==> src/rtl/qpp_llr_interleaver.sv <==
// QPP interleaver/deinterleaver for FPTD extrinsic LLR frames; permutation addresses come from an
// add-only QPP recursion. Define FPTD_ILV_DOUBLE_BUFFER_EN for ping-pong buffering (load overlaps drain).
module qpp_llr_interleaver #(
   parameter int FL = 104,
   parameter int M  = 5,
   parameter int F1 = 7,
   parameter int F2 = 26
) (
   input  logic         Clock,
   input  logic         nReset,
   input  logic         Mode,
   input  logic         In_Valid,
   output logic         In_Ready,
   input  logic [M-1:0] In_Data,
   output logic         Out_Valid,
   input  logic         Out_Ready,
   output logic [M-1:0] Out_Data,
   output logic         Out_Last,
   output logic         Busy
);
   localparam int W  = $clog2(FL) + 1;
   localparam int AW = $clog2(FL);
   localparam logic [W-1:0] FL_W   = W'(FL);
   localparam logic [W-1:0] LAST_W = W'(FL - 1);
   localparam logic [W-1:0] D_W    = W'((2 * F2) % FL);
   localparam logic [W-1:0] G0_W   = W'((F1 + F2) % FL);
   localparam logic [W-1:0] ONE_W  = W'(1);
`ifdef FPTD_ILV_DOUBLE_BUFFER_EN
   localparam logic DBUF = 1'b1;
`else
   localparam logic DBUF = 1'b0;
`endif

   generate
      if (FL < 8 || F1 <= 0 || F1 >= FL || F2 < 0 || F2 >= FL) begin : g_bad_params
         $error("qpp_llr_interleaver: illegal FL/F1/F2 parameter combination");
      end
   endgenerate

   typedef enum logic {LOAD = 1'b0, DRAIN = 1'b1} state_t;

   // Operands are always < FL, so a single conditional subtract completes the modulo.
   function automatic logic [W-1:0] mod_add(input logic [W-1:0] a, input logic [W-1:0] b);
      logic [W-1:0] s;
      s = a + b;
      if (s >= FL_W) begin
         mod_add = s - FL_W;
      end else begin
         mod_add = s;
      end
   endfunction

   logic [M-1:0] mem_r [0:1][0:FL-1];

   state_t       state_r, state_s;
   logic         in_ready_r, in_ready_s;
   logic [M-1:0] out_data_r, out_data_s;
   logic         out_last_r, out_last_s;
   logic         busy_r, busy_s;
   logic         wr_sel_r, wr_sel_s, rd_sel_r, rd_sel_s;
   logic [1:0]   full_r, full_s, mode_r, mode_s;
   logic [W-1:0] wr_cnt_r, wr_cnt_s, wr_pi_r, wr_pi_s, wr_g_r, wr_g_s;
   logic [W-1:0] rd_cnt_r, rd_cnt_s, rd_pi_r, rd_pi_s, rd_g_r, rd_g_s;

   logic          wr_hs_s, wr_mode_s, wr_last_s, rd_hs_s, rd_last_s, rd_buf_s;
   logic [AW-1:0] wr_addr_s, rd_addr_s;
   logic [W-1:0]  rd_nidx_s, rd_npi_s;
   logic [1:0]    full_set_s, full_clr_s;

   // Mode is taken live on a frame's first symbol, from the per-buffer latch afterwards.
   assign wr_hs_s    = In_Valid & in_ready_r;
   assign wr_mode_s  = (wr_cnt_r == {W{1'b0}}) ? Mode : mode_r[wr_sel_r];
   assign wr_addr_s  = wr_mode_s ? wr_pi_r[AW-1:0] : wr_cnt_r[AW-1:0];
   assign wr_last_s  = wr_hs_s & (wr_cnt_r == LAST_W);
   assign rd_hs_s    = (state_r == DRAIN) & Out_Ready;
   assign rd_last_s  = rd_hs_s & (rd_cnt_r == LAST_W);
   assign rd_nidx_s  = rd_cnt_r + ONE_W;
   assign rd_npi_s   = mod_add(rd_pi_r, rd_g_r);
   assign rd_addr_s  = mode_r[rd_sel_r] ? rd_nidx_s[AW-1:0] : rd_npi_s[AW-1:0];
   assign rd_buf_s   = (state_r == DRAIN) ? (rd_sel_r ^ DBUF) : rd_sel_r;
   assign full_set_s = wr_last_s ? (2'b01 << wr_sel_r) : 2'b00;
   assign full_clr_s = rd_last_s ? (2'b01 << rd_sel_r) : 2'b00;
   assign full_s     = (full_r | full_set_s) & ~full_clr_s;
   assign in_ready_s = ~full_s[wr_sel_s];
   assign busy_s     = (full_s != 2'b00) || (wr_cnt_s != {W{1'b0}});

   // Write-side sequencing: symbol count and QPP recursion for deinterleave write addresses.
   always_comb begin
      wr_sel_s = wr_sel_r;
      wr_cnt_s = wr_cnt_r;
      wr_pi_s  = wr_pi_r;
      wr_g_s   = wr_g_r;
      mode_s   = mode_r;
      if (wr_last_s) begin
         mode_s[wr_sel_r] = wr_mode_s;
         wr_sel_s         = wr_sel_r ^ DBUF;
         wr_cnt_s         = {W{1'b0}};
         wr_pi_s          = {W{1'b0}};
         wr_g_s           = G0_W;
      end else if (wr_hs_s) begin
         mode_s[wr_sel_r] = wr_mode_s;
         wr_cnt_s         = wr_cnt_r + ONE_W;
         wr_pi_s          = mod_add(wr_pi_r, wr_g_r);
         wr_g_s           = mod_add(wr_g_r, D_W);
      end else begin
         wr_sel_s = wr_sel_r;
      end
   end

   // Read-side FSM: prefetch symbol 0 once a buffer fills, then one symbol per output handshake.
   always_comb begin
      state_s    = state_r;
      out_data_s = out_data_r;
      out_last_s = out_last_r;
      rd_sel_s   = rd_sel_r;
      rd_cnt_s   = rd_cnt_r;
      rd_pi_s    = rd_pi_r;
      rd_g_s     = rd_g_r;
      if ((state_r == LOAD) || rd_last_s) begin
         rd_sel_s   = rd_buf_s;
         rd_cnt_s   = {W{1'b0}};
         rd_pi_s    = {W{1'b0}};
         rd_g_s     = G0_W;
         out_last_s = 1'b0;
         if (full_s[rd_buf_s]) begin
            state_s    = DRAIN;
            out_data_s = mem_r[rd_buf_s][{AW{1'b0}}];
         end else begin
            state_s = LOAD;
         end
      end else if (rd_hs_s) begin
         state_s    = DRAIN;
         rd_cnt_s   = rd_nidx_s;
         rd_pi_s    = rd_npi_s;
         rd_g_s     = mod_add(rd_g_r, D_W);
         out_data_s = mem_r[rd_sel_r][rd_addr_s];
         out_last_s = (rd_nidx_s == LAST_W);
      end else begin
         state_s = DRAIN;
      end
   end

   // Control and output registers.
   always_ff @(posedge Clock or negedge nReset) begin
      if (!nReset) begin
         state_r    <= LOAD;
         in_ready_r <= 1'b1;
         out_data_r <= {M{1'b0}};
         out_last_r <= 1'b0;
         busy_r     <= 1'b0;
         wr_sel_r   <= 1'b0;
         rd_sel_r   <= 1'b0;
         full_r     <= 2'b00;
         mode_r     <= 2'b00;
         wr_cnt_r   <= {W{1'b0}};
         wr_pi_r    <= {W{1'b0}};
         wr_g_r     <= G0_W;
         rd_cnt_r   <= {W{1'b0}};
         rd_pi_r    <= {W{1'b0}};
         rd_g_r     <= G0_W;
      end else begin
         state_r    <= state_s;
         in_ready_r <= in_ready_s;
         out_data_r <= out_data_s;
         out_last_r <= out_last_s;
         busy_r     <= busy_s;
         wr_sel_r   <= wr_sel_s;
         rd_sel_r   <= rd_sel_s;
         full_r     <= full_s;
         mode_r     <= mode_s;
         wr_cnt_r   <= wr_cnt_s;
         wr_pi_r    <= wr_pi_s;
         wr_g_r     <= wr_g_s;
         rd_cnt_r   <= rd_cnt_s;
         rd_pi_r    <= rd_pi_s;
         rd_g_r     <= rd_g_s;
      end
   end

   // Frame buffer storage, deliberately not reset.
   always_ff @(posedge Clock) begin
      if (wr_hs_s) begin
         mem_r[wr_sel_r][wr_addr_s] <= In_Data;
      end
   end

   assign In_Ready  = in_ready_r;
   assign Out_Valid = (state_r == DRAIN);
   assign Out_Data  = out_data_r;
   assign Out_Last  = out_last_r;
   assign Busy      = busy_r;

endmodule

==> config.mk <==
export PLATFORM = ihp-sg13g2
export DESIGN_NAME = qpp_llr_interleaver
export DESIGN_NICKNAME = d
export VERILOG_FILES = /design/src/rtl/qpp_llr_interleaver.sv
export SDC_FILE = /design/constraint.sdc
export NUM_CORES = 1
export LEC_CHECK = 0
export BUFFER_PORTS_ARGS = -buffer_cell sg13g2_buf_4
export CORE_ASPECT_RATIO = 1.2
export CORE_MARGIN = 17
export CORE_UTILIZATION = 40
export DETAILED_ROUTE_END_ITERATION = 7
export HOLD_SLACK_MARGIN = 0.05
export SYNTH_ARGS = -nofsm -noshare
export SYNTH_HDL_FRONTEND = slang
export SYNTH_SLANG_ARGS = --single-unit
==> constraint.sdc <==
create_clock -name Clock -period 3.3 [get_ports Clock]
set_input_delay 0.165 -clock Clock [delete_from_list [all_inputs] [get_ports Clock]]
set_output_delay 0.165 -clock Clock [all_outputs]
set_load 0.02 [all_outputs]
==> out/metrics.yaml, run 1 <==
relSlewSlack: 0.649
max_cap_violations: 0
grt_pass1_vias: 19700
antenna_left: 0
drv_slew: 0
nWellTaps: 0
synth.area.top_cells: "dfrbpq_1 (54%), mux2_1 (19%), mux4_1 (11%), buf_1 (2.7%), nand2_1 (1.8%)"
fp.dieH_um: 432
htree_levels: 4
postLayoutCellArea_um2: 61000
setup-tns-final_ns: 0
path_max_fanout: 7
antenna_found_initial: 0
power_density_nw_per_um2: 459
placed_cell_area_um2: 56500
reg2reg_to: "Out_Data[3]$_DFFE_PN0P_"
fmax_mhz: 332
grt_pass1_wl_um: 152000
initial_core_util: 0.406
drt_first_pass_iters: 5
dominantRegCellSynth: "dfrbpq_1"
startpoint_type: "flop"
via_per_inst: 6.52
rsz0062_at_grt: "no"
yosysSeqAreaShare: 0.536
setup_viol: 0
track_usage: 0.0832
post-route-period-util: 0.913
p_leak_nw: 4710
r2r_slack_ns: 0.29
numCtsBuffers: 90
cp.required_ns: 3.50
vias: 18800
hold_depth: 4
worstReg2RegStart: "rd_pi_r[0]$_DFFE_PN0P_"
overflow: 0
grt_max_degree: 17
cts_resized: 0
io_pins: 19
numPortBuffers: 18
rr_worst_depth: 13
synthesis.area_um2: 52700
period_needed_ns: 3.01
route.metal4.wl_um: 3440
route.top_layer_used: "Metal5"
worst_slew_pin_slew_ns: 0.879
layout.nets: 2888
crit_path_end_kind: "flop"
cts_tree: "built"
finalHoldViolations: 0
cts-root-buf: "buf_16"
drv_fanout: 1
drive_gt1_frac: 0.0537
min_to: "wr_cnt_r[1]$_DFF_PN0_"
ys_types: 36
clk_path_buf_depth: 3
core_um2: 130000
synth_largest_area_cell: "dfrbpq_1"
rows: 104
globalplace.congestion: 0.477
wl_metal2_um: 56500
area_delta_synth_final_pct: 15.7
wl_um: 101000
wl_metal3_um: 41000
synth_most_common_cell: "dfrbpq_1"
hp-start: "In_Valid"
clkSinkCount: 577
synth_top_area_frac: 0.536
crit_type: "reg -> reg"
finClkSkew_ns: 0.00816
vdd_drop_max_mv: 10.6
yosys_register_bits: 577
finalHoldWorstSlack_ns: 0.222
status: "finished with violations"
cts.clk_slew.worst_paths_ns: 0.02
diodes: 0
synthTopCellsByCount: "dfrbpq_1 (577), mux2_1 (546), buf_1 (194)"
wl_per_cell_um: 35.0
syn_inst: 2264
postSynthAreaPerCell_um2: 23.3
crit_arrival_ns: 3.21
yosys_warnings: 1
die_x_um: 365
drc: 0
min_path_type: "in -> reg"
dieArea_um2: 158000
violations: "fanout limit"
drtIter0Drc: 1122
clk_latency_ns: 0.33
final_core_util: 0.469
dp_hpwl_um: 77300
-- final cells by class --
cell class	count	area [um2]
Clock buffer	98	4450
Clock inverter	1	5.44
Fill cell	7081	69000
Inverter	30	165
Multi-Input combinational cell	1410	22300
Sequential cell	577	28300
Tie cell	520	3770
Timing Repair Buffer	249	2100
-- registers in the layout, summed over array words and instances (netlist names) --
register,count
Busy,1
In_Ready,1
Out_Data,5
Out_Last,1
Out_Valid,1
full_r,1
mem_r,520
mode_r,1
rd_cnt_r,8
rd_g_r,7
rd_pi_r,8
wr_cnt_r,8
wr_g_r,7
wr_pi_r,8
-- per-stage QoR --
step | std cells | power, mW | setup slack (ns)
6_report | 2885 | 28.0 | 0.288
5_1_grt | 2885 | 29.0 | 0.0224
4_1_cts | 2885 | 28.0 | 0.314
3_5_place_dp | 2779 | 21.6 | 0.326
3_3_place_gp | 2779 | 21.4 | 0.448
2_1_floorplan | 2783 | 19.7 | 1.06
-- per-layer routing --
| metal | GRT usage | vias up |
|---|---|---|
| Metal5 | 0 | - |
| Metal4 | 0.00285 | 7 |
| Metal3 | 0.122 | 477 |
| Metal2 | 0.218 | 8867 |
| Metal1 | - | 9465 |
-- worst max-delay path by stage --
stage,cells past startpoint,start,slack (ns),endpoint
2_1_floorplan,19,rd_pi_r[0]$_DFFE_PN0P_,1.06,Out_Data[2]$_DFFE_PN0P_
3_3_place_gp,13,rd_pi_r[0]$_DFFE_PN0P_,0.45,Out_Data[2]$_DFFE_PN0P_
3_5_place_dp,13,rd_pi_r[0]$_DFFE_PN0P_,0.33,Out_Data[2]$_DFFE_PN0P_
4_1_cts,13,rd_pi_r[0]$_DFFE_PN0P_,0.31,Out_Data[2]$_DFFE_PN0P_
5_1_grt,13,rd_pi_r[0]$_DFFE_PN0P_,0.02,Out_Data[2]$_DFFE_PN0P_
6_report,13,rd_pi_r[0]$_DFFE_PN0P_,0.29,Out_Data[3]$_DFFE_PN0P_
-- timing repair --
item / 4_1_cts / 5_1_grt
hold buffers: 7 / 0
setup buffers: 0 / 0
endpoints found under the hold margin: 28 / 0
-- placed cells by master, fill, tap and decap left out --
| cell | instances |
|---|---|
| mux4_1 | 150 |
| or3_1 | 3 |
| or2_1 | 22 |
| inv_1 | 30 |
| a221oi_1 | 12 |
| buf_1 | 195 |
| dfrbpq_1 | 577 |
| a21o_1 | 15 |
| a22oi_1 | 20 |
| buf_2 | 20 |
| nand2_1 | 132 |
| nand3b_1 | 4 |
| o21ai_1 | 95 |
| buf_16 | 98 |
| or4_1 | 4 |
| nand2b_1 | 23 |
| and4_1 | 6 |
| mux2_1 | 546 |
| nor4_1 | 7 |
| a21oi_2 | 1 |
| inv_2 | 1 |
| nor3_2 | 3 |
| and4_2 | 1 |
| nor2b_1 | 25 |
| nor2_2 | 4 |
| nor2_1 | 105 |
| a21oi_1 | 42 |
| xor2_1 | 17 |
| dlygate4sd3_1 | 7 |
| and2_1 | 27 |
| nor3_1 | 32 |
| and3_1 | 6 |
| nand3_1 | 57 |
| nand4_1 | 20 |
| xnor2_1 | 31 |
| buf_4 | 27 |
| tiehi | 520 |
-- critical path: stages (launching register included) --
cell and delay, ns:
dfrbpq_1 0.24, nand3b_1 0.26, o21ai_1 0.40, a21o_1 0.21, nand3_1 0.11, o21ai_1 0.23
a21oi_1 0.13, nor4_1 0.38, nand2_1 0.27, buf_1 0.18, mux2_1 0.16, nor3_1 0.04
or4_1 0.19, a22oi_1 0.08
-- cells by family (layout without fill, tap and decap cells) --
family	Yosys count	count (layout)	share of synthesized area
flip-flops	577	577	0.536
buffers and inverters	276	378	0.0415
XOR/XNOR	48	48	0.0132
AND/OR/NAND/NOR	481	481	0.0781
AO/OA/AOI/OAI	185	185	0.0349
other	1	520	0.000138
multiplexers	696	696	0.296
-- where the power goes --
group,total (mW),switching [mW],internal (mW)
clock network,6.44,2.13,4.31
registers,12.3,0.643,11.7
logic,9.28,4.19,5.09
(Power assumes the default switching activity.)
==> run 2, diff against run 1 <==
RECOVER_POWER = 25   (was default)
==> out/metrics.yaml, run 2 (synthesis gave the netlist of run 1 again) <==
status: "finished with violations"
violations: "fanout limit"
overflow: 0  # unchanged
finalHoldViolations: 0  # unchanged
via_per_inst: 6.52  # about the same
hp-start: "In_Valid"
drc: 0  # unchanged
numPortBuffers: 18  # unchanged
max_cap_violations: 0  # unchanged
largest_register_ffs: 520  # unchanged
area_delta_synth_final_pct: 15.6
htree_levels: 4  # unchanged
p_leak_nw: 4710  # about the same
r2r_slack_ns: 0.28  # about the same
numCtsBuffers: 90  # unchanged
wl_um: 101000  # about the same
track_usage: 0.0832  # unchanged
cts.clk_slew.worst_paths_ns: 0.02  # about the same
cts_resized: 0  # unchanged
clkSinkCount: 577  # unchanged
relSlewSlack: 0.632  # -0.0171
antenna_left: 0  # unchanged
drt_first_pass_iters: 5  # unchanged
crit_arrival_ns: 3.22  # about the same
power_density_nw_per_um2: 459  # about the same
fmax_mhz: 331  # -0.31%
clk_path_buf_depth: 3  # unchanged
fp.dieH_um: 432  # unchanged
period_needed_ns: 3.02  # +0.00945 ns
grt-busiest-layer: "Metal2"
finClkSkew_ns: 0.00856  # +0.000398 ns
dp_hpwl_um: 77300  # unchanged
worstReg2RegStart: "rd_pi_r[0]$_DFFE_PN0P_"
cts_tree: "built"
layout.nets: 2888  # unchanged
post-route-period-util: 0.915  # +0.00286
antenna_found_initial: 0  # unchanged
core_um2: 130000  # unchanged
drv_slew: 0  # unchanged
initial_core_util: 0.406  # unchanged
wl_per_cell_um: 35.0  # about the same
drtIter0Drc: 1064  # -5.2%
layout_common_cells: "dfrbpq_1 (577), mux2_1 (546), tiehi (520)"
cp.required_ns: 3.50  # about the same
reg2reg_to: "Out_Data[3]$_DFFE_PN0P_"
crit_path_end_kind: "flop"
grt_pass1_vias: 19700  # unchanged
drv_fanout: 1  # unchanged
nWellTaps: 0  # unchanged
grt_max_degree: 17  # unchanged
drive_gt1_frac: 0.0499  # -0.00381
final_core_util: 0.469  # -0.000572
cts-root-buf: "buf_16"
grt_pass1_wl_um: 152000  # unchanged
min_path_type: "in -> reg"
die_x_um: 365  # unchanged
hold_depth: 4  # unchanged
final_common_cell: "dfrbpq_1"
rows: 104  # unchanged
critPathLaunch: "rd_pi_r[0]$_DFFE_PN0P_"
metal3_usage: 0.122  # unchanged
worst_slew_pin_slew_ns: 0.922  # +0.0429 ns
gr-usage-metal4: 0.00285  # unchanged
globalplace.congestion: 0.477  # unchanged
min_to: "wr_cnt_r[1]$_DFF_PN0_"
startpoint_type: "flop"
setup_viol: 0  # unchanged
path_max_fanout: 7  # unchanged
rsz0062_at_grt: "no"
vdd_drop_max_mv: 10.6  # about the same
grtUsagemetal2: 0.218  # unchanged
io_pins: 19  # unchanged
crit_type: "reg -> reg"
clk_latency_ns: 0.33  # about the same
vias: 18800  # +0.011%
setup-tns-final_ns: 0  # unchanged
rr_worst_depth: 13  # unchanged
largest-register: "mem_r"
diodes: 0  # unchanged
dieArea_um2: 158000  # unchanged
-- run 2: changes by cell type in the layout (fill, tap and decap cells not counted) --
cell | before | now
buf_2 | 20 | 19
buf_1 | 195 | 206
buf_4 | 27 | 17
-- run 2: cell type report --
cell class                      count  area (um2)
Multi-Input combinational cell   1410       22300
Clock inverter                      1        5.44
Clock buffer                       98        4450
Timing Repair Buffer              249        2030
Sequential cell                   577       28300
Fill cell                        7088       69000
Inverter                           30         165
Tie cell                          520        3770
-- run 2: report_power, final --
group	total [mW]	switching [mW]	internal, mW
registers	12.3	0.642	11.7
clock network	6.43	2.12	4.31
logic	9.27	4.20	5.07
-- run 2: worst max path at each step --
stage | end | slack (ns) | depth (start not counted)
2_1_floorplan | Out_Data[2]$_DFFE_PN0P_ | 1.06 | 19
3_3_place_gp | Out_Data[2]$_DFFE_PN0P_ | 0.45 | 13
3_5_place_dp | Out_Data[2]$_DFFE_PN0P_ | 0.33 | 13
4_1_cts | Out_Data[2]$_DFFE_PN0P_ | 0.31 | 13
5_1_grt | Out_Data[2]$_DFFE_PN0P_ | 0.02 | 13
6_report | Out_Data[3]$_DFFE_PN0P_ | 0.28 | 13
-- run 2: layer usage --
metal	vias up	wire length (um)
Metal2	8874	56400
Metal5	-	33
Metal3	471	41100
Metal4	4	3420
Metal1	9469	-
-- run 2: worst max-delay path, stage by stage (launching register included) --
cell,delay (ns)
dfrbpq_1,0.24
nand3b_1,0.26
o21ai_1,0.40
a21o_1,0.21
nand3_1,0.11
o21ai_1,0.23
a21oi_1,0.13
nor4_1,0.39
nand2_1,0.28
buf_1,0.18
mux2_1,0.16
nor3_1,0.04
or4_1,0.19
a22oi_1,0.07
-- run 2: what timing repair did --
action | 4_1_cts | 5_1_grt
endpoints found under the setup margin | 0 | 0
hold buffers | 7 | 0
endpoints found under the hold margin | 28 | 0
setup buffers | 0 | 0
-- run 2: stage by stage --
| step | hold WS (ns) | total power, mW | setup WS [ns] | cells | instance area (um2) |
|---|---|---|---|---|---|
| floorplan | 0.262 | 19.7 | 1.06 | 2783 | 56500 |
| global placement | 0.287 | 21.4 | 0.448 | 2779 | 56500 |
| CTS | 0.165 | 28.0 | 0.314 | 2885 | 61000 |
| global route | 0.177 | 29.0 | 0.0224 | 2885 | 61000 |
| finish | 0.225 | 28.0 | 0.279 | 2885 | 61000 |
| detailed placement | 0.294 | 21.6 | 0.326 | 2779 | 56500 |
==> run 3, diff against run 2 <==
CORE_MARGIN = 22   (was 17)
PLACE_DENSITY = 0.58   (was default)
==> out/metrics.yaml, run 3 (synthesis gave the netlist of run 1 again) <==
hold_depth: 4  # unchanged
htree_levels: 4  # unchanged
core_um2: 131000  # +1.1%
power_density_nw_per_um2: 461  # +0.25%
antenna_left: 0  # unchanged
relSlewSlack: 0.650  # +0.0180
cp_top_family: "compound AO/OA/AOI/OAI gates"
drv_fanout: 1  # unchanged
drt_first_pass_iters: 4  # -1
cp_num_buf_inv: 1  # unchanged
overflow: 0  # unchanged
finClkSkew_ns: 0.0325  # +0.0239 ns
fill_cells: 7198  # +1.6%
min_path_type: "in -> reg"
diodes: 0  # unchanged
nWellTaps: 0  # unchanged
crit_arrival_ns: 3.28  # +0.06 ns
drc: 0  # unchanged
hold_buffers: 6  # -1
fp.dieH_um: 442  # +2.3%
dp_hpwl_um: 78900  # +2.1%
wl_per_cell_um: 36.4  # +4.1%
critPathLaunch: "rd_pi_r[0]$_DFFE_PN0P_"
setup-tns-final_ns: 0  # unchanged
worst_slew_pin_slew_ns: 0.877  # -0.0450 ns
cts.clk_slew.worst_paths_ns: 0.03  # about the same
cts_setup_buffers: 0  # unchanged
worstReg2RegStart: "rd_pi_r[0]$_DFFE_PN0P_"
seqPwrFrac: 0.440  # about the same
crit_path_end_kind: "flop"
path_max_fanout: 8  # +1
p_leak_nw: 4810  # +2.1%
track_usage: 0.0815  # -0.00162
die_x_um: 375  # +2.7%
vias: 18700  # -0.73%
total_power_mw: 28.0  # about the same
clk_path_buf_depth: 3  # unchanged
wl_um: 105000  # +3.6%
largest_register_ffs: 520  # unchanged
numPortBuffers: 18  # unchanged
fmax_mhz: 326  # -1.6%
drtIter0Drc: 1062  # -0.19%
drive_gt1_frac: 0.0481  # -0.00185
grt_max_degree: 17  # unchanged
final_common_cell: "dfrbpq_1"
numCtsBuffers: 90  # unchanged
crit_cells: 13  # unchanged
post-route-period-util: 0.930  # +0.0148
grt_pass1_wl_um: 154000  # +1.6%
cts_resized: 0  # unchanged
globalplace.congestion: 0.469  # -1.8%
via_per_inst: 6.51  # -0.24%
r2r_slack_ns: 0.23  # -0.05 ns
max_cap_violations: 0  # unchanged
reg2reg_to: "Out_Data[2]$_DFFE_PN0P_"
setup_viol: 0  # unchanged
antenna_found_initial: 0  # unchanged
grtUsagemetal2: 0.210  # -0.00722
grt-busiest-layer: "Metal2"
violations: "fanout limit"
startpoint_type: "flop"
area_delta_synth_final_pct: 15.4
period_needed_ns: 3.07  # +0.0487 ns
max_stage_delay_ns: 0.44  # +0.04 ns
multi_input_area_um2: 22300  # unchanged
io_pins: 19  # unchanged
drv_slew: 0  # unchanged
gr-usage-metal4: 0.00142  # -0.00143
largest-register: "mem_r"
dieArea_um2: 166000  # +5.1%
rows: 105  # +0.96%
status: "finished with violations"
grt_pass1_vias: 19600  # -0.56%
metal3_usage: 0.123  # +0.00164
crit_chain: "nand3b_1, o21ai_1, a21o_1, nand3_1, o21ai_1, a21oi_1, or4_1, nor2_2, buf_1, mux2_1, a22oi_1, and4_1, a22oi_1"
power_frac_comb: 0.329  # -0.002
clkSinkCount: 577  # unchanged
layout.nets: 2874  # -0.48%
switching_power_mw: 6.99  # +0.44%
rsz0062_at_grt: "no"
crit_type: "reg -> reg"
layout_common_cells: "dfrbpq_1 (577), mux2_1 (546), tiehi (520)"
vdd_drop_max_mv: 7.34  # -31%
p_int_mw: 21.0  # about the same
power.share.clock: 0.232  # +0.002
finalHoldViolations: 0  # unchanged
initial_core_util: 0.401  # -0.00445
swShare: 0.249  # +0.000952
cts-root-buf: "buf_16"
cp.required_ns: 3.51  # about the same
clk_latency_ns: 0.36  # +0.03 ns
cp-endpoint: "Out_Data[2]$_DFFE_PN0P_"
rr_worst_depth: 13  # unchanged
seqCellArea_um2: 28300  # unchanged
slowest_stage: "o21ai_1"
cts_tree: "built"
[run 3: changes by cell type in the layout (fill, tap and decap cells not counted), sizes merged]
cell	previous run	this run
buf	340	327
dlygate4sd3	7	6
[run 3: metal layers]
layer   routed length (um)  vias to the layer above  share of wire
Metal3               44000                      379           0.42
Metal5                  12                        -        0.00011
Metal1                   -                     9429              -
Metal4                2840                        2          0.027
Metal2               57700                     8871           0.55
[run 3: metrics by stage]
step	setup WS [ns]	cell area, um2	hold slack [ns]	instances	util
6_report	0.230	60800	0.152	2871	0.463
5_1_grt	0.0521	60800	0.0692	2871	0.463
4_1_cts	0.294	60900	0.0883	2871	0.464
3_5_place_dp	0.344	56400	0.294	2766	0.429
3_3_place_gp	0.413	56400	0.284	2766	0.429
2_1_floorplan	1.06	56500	0.262	2783	-
[run 3: worst min path at each step]
stage	slack, ns	from	end
2_1_floorplan	0.26	nReset	Busy$_DFF_PN0_
6_report	0.15	Out_Ready	rd_pi_r[1]$_DFFE_PN0P_
3_5_place_dp	0.29	Out_Last$_DFFE_PN0P_	Out_Last$_DFFE_PN0P_
3_3_place_gp	0.28	Out_Last$_DFFE_PN0P_	Out_Last$_DFFE_PN0P_
4_1_cts	0.09	Out_Ready	rd_pi_r[1]$_DFFE_PN0P_
5_1_grt	0.07	Out_Ready	rd_pi_r[0]$_DFFE_PN0P_
[run 3: power groups by stage]
stage,logic [mW],registers (mW),clock network [mW]
5_1_grt,9.85,12.5,6.79
6_report,9.22,12.3,6.49
3_3_place_gp,9.12,12.4,0
4_1_cts,9.24,12.3,6.53
3_5_place_dp,9.18,12.4,0
2_1_floorplan,7.66,12.1,0
[run 3: final cells by class]
| type | instances | area share |
|---|---|---|
| Clock buffer | 98 | 0.0731 |
| Clock inverter | 1 | 0.0000895 |
| Inverter | 30 | 0.00271 |
| Multi-Input combinational cell | 1410 | 0.366 |
| Sequential cell | 577 | 0.465 |
| Tie cell | 520 | 0.0620 |
| Timing Repair Buffer | 235 | 0.0314 |
[run 3: worst min-delay path, delay by kind of cell]
kind                   cells  cell delay [ns]
and+or+nand+nor            1             0.04
AOI/OAI and AO/OA          1             0.10
buffers and inverters      2             0.16
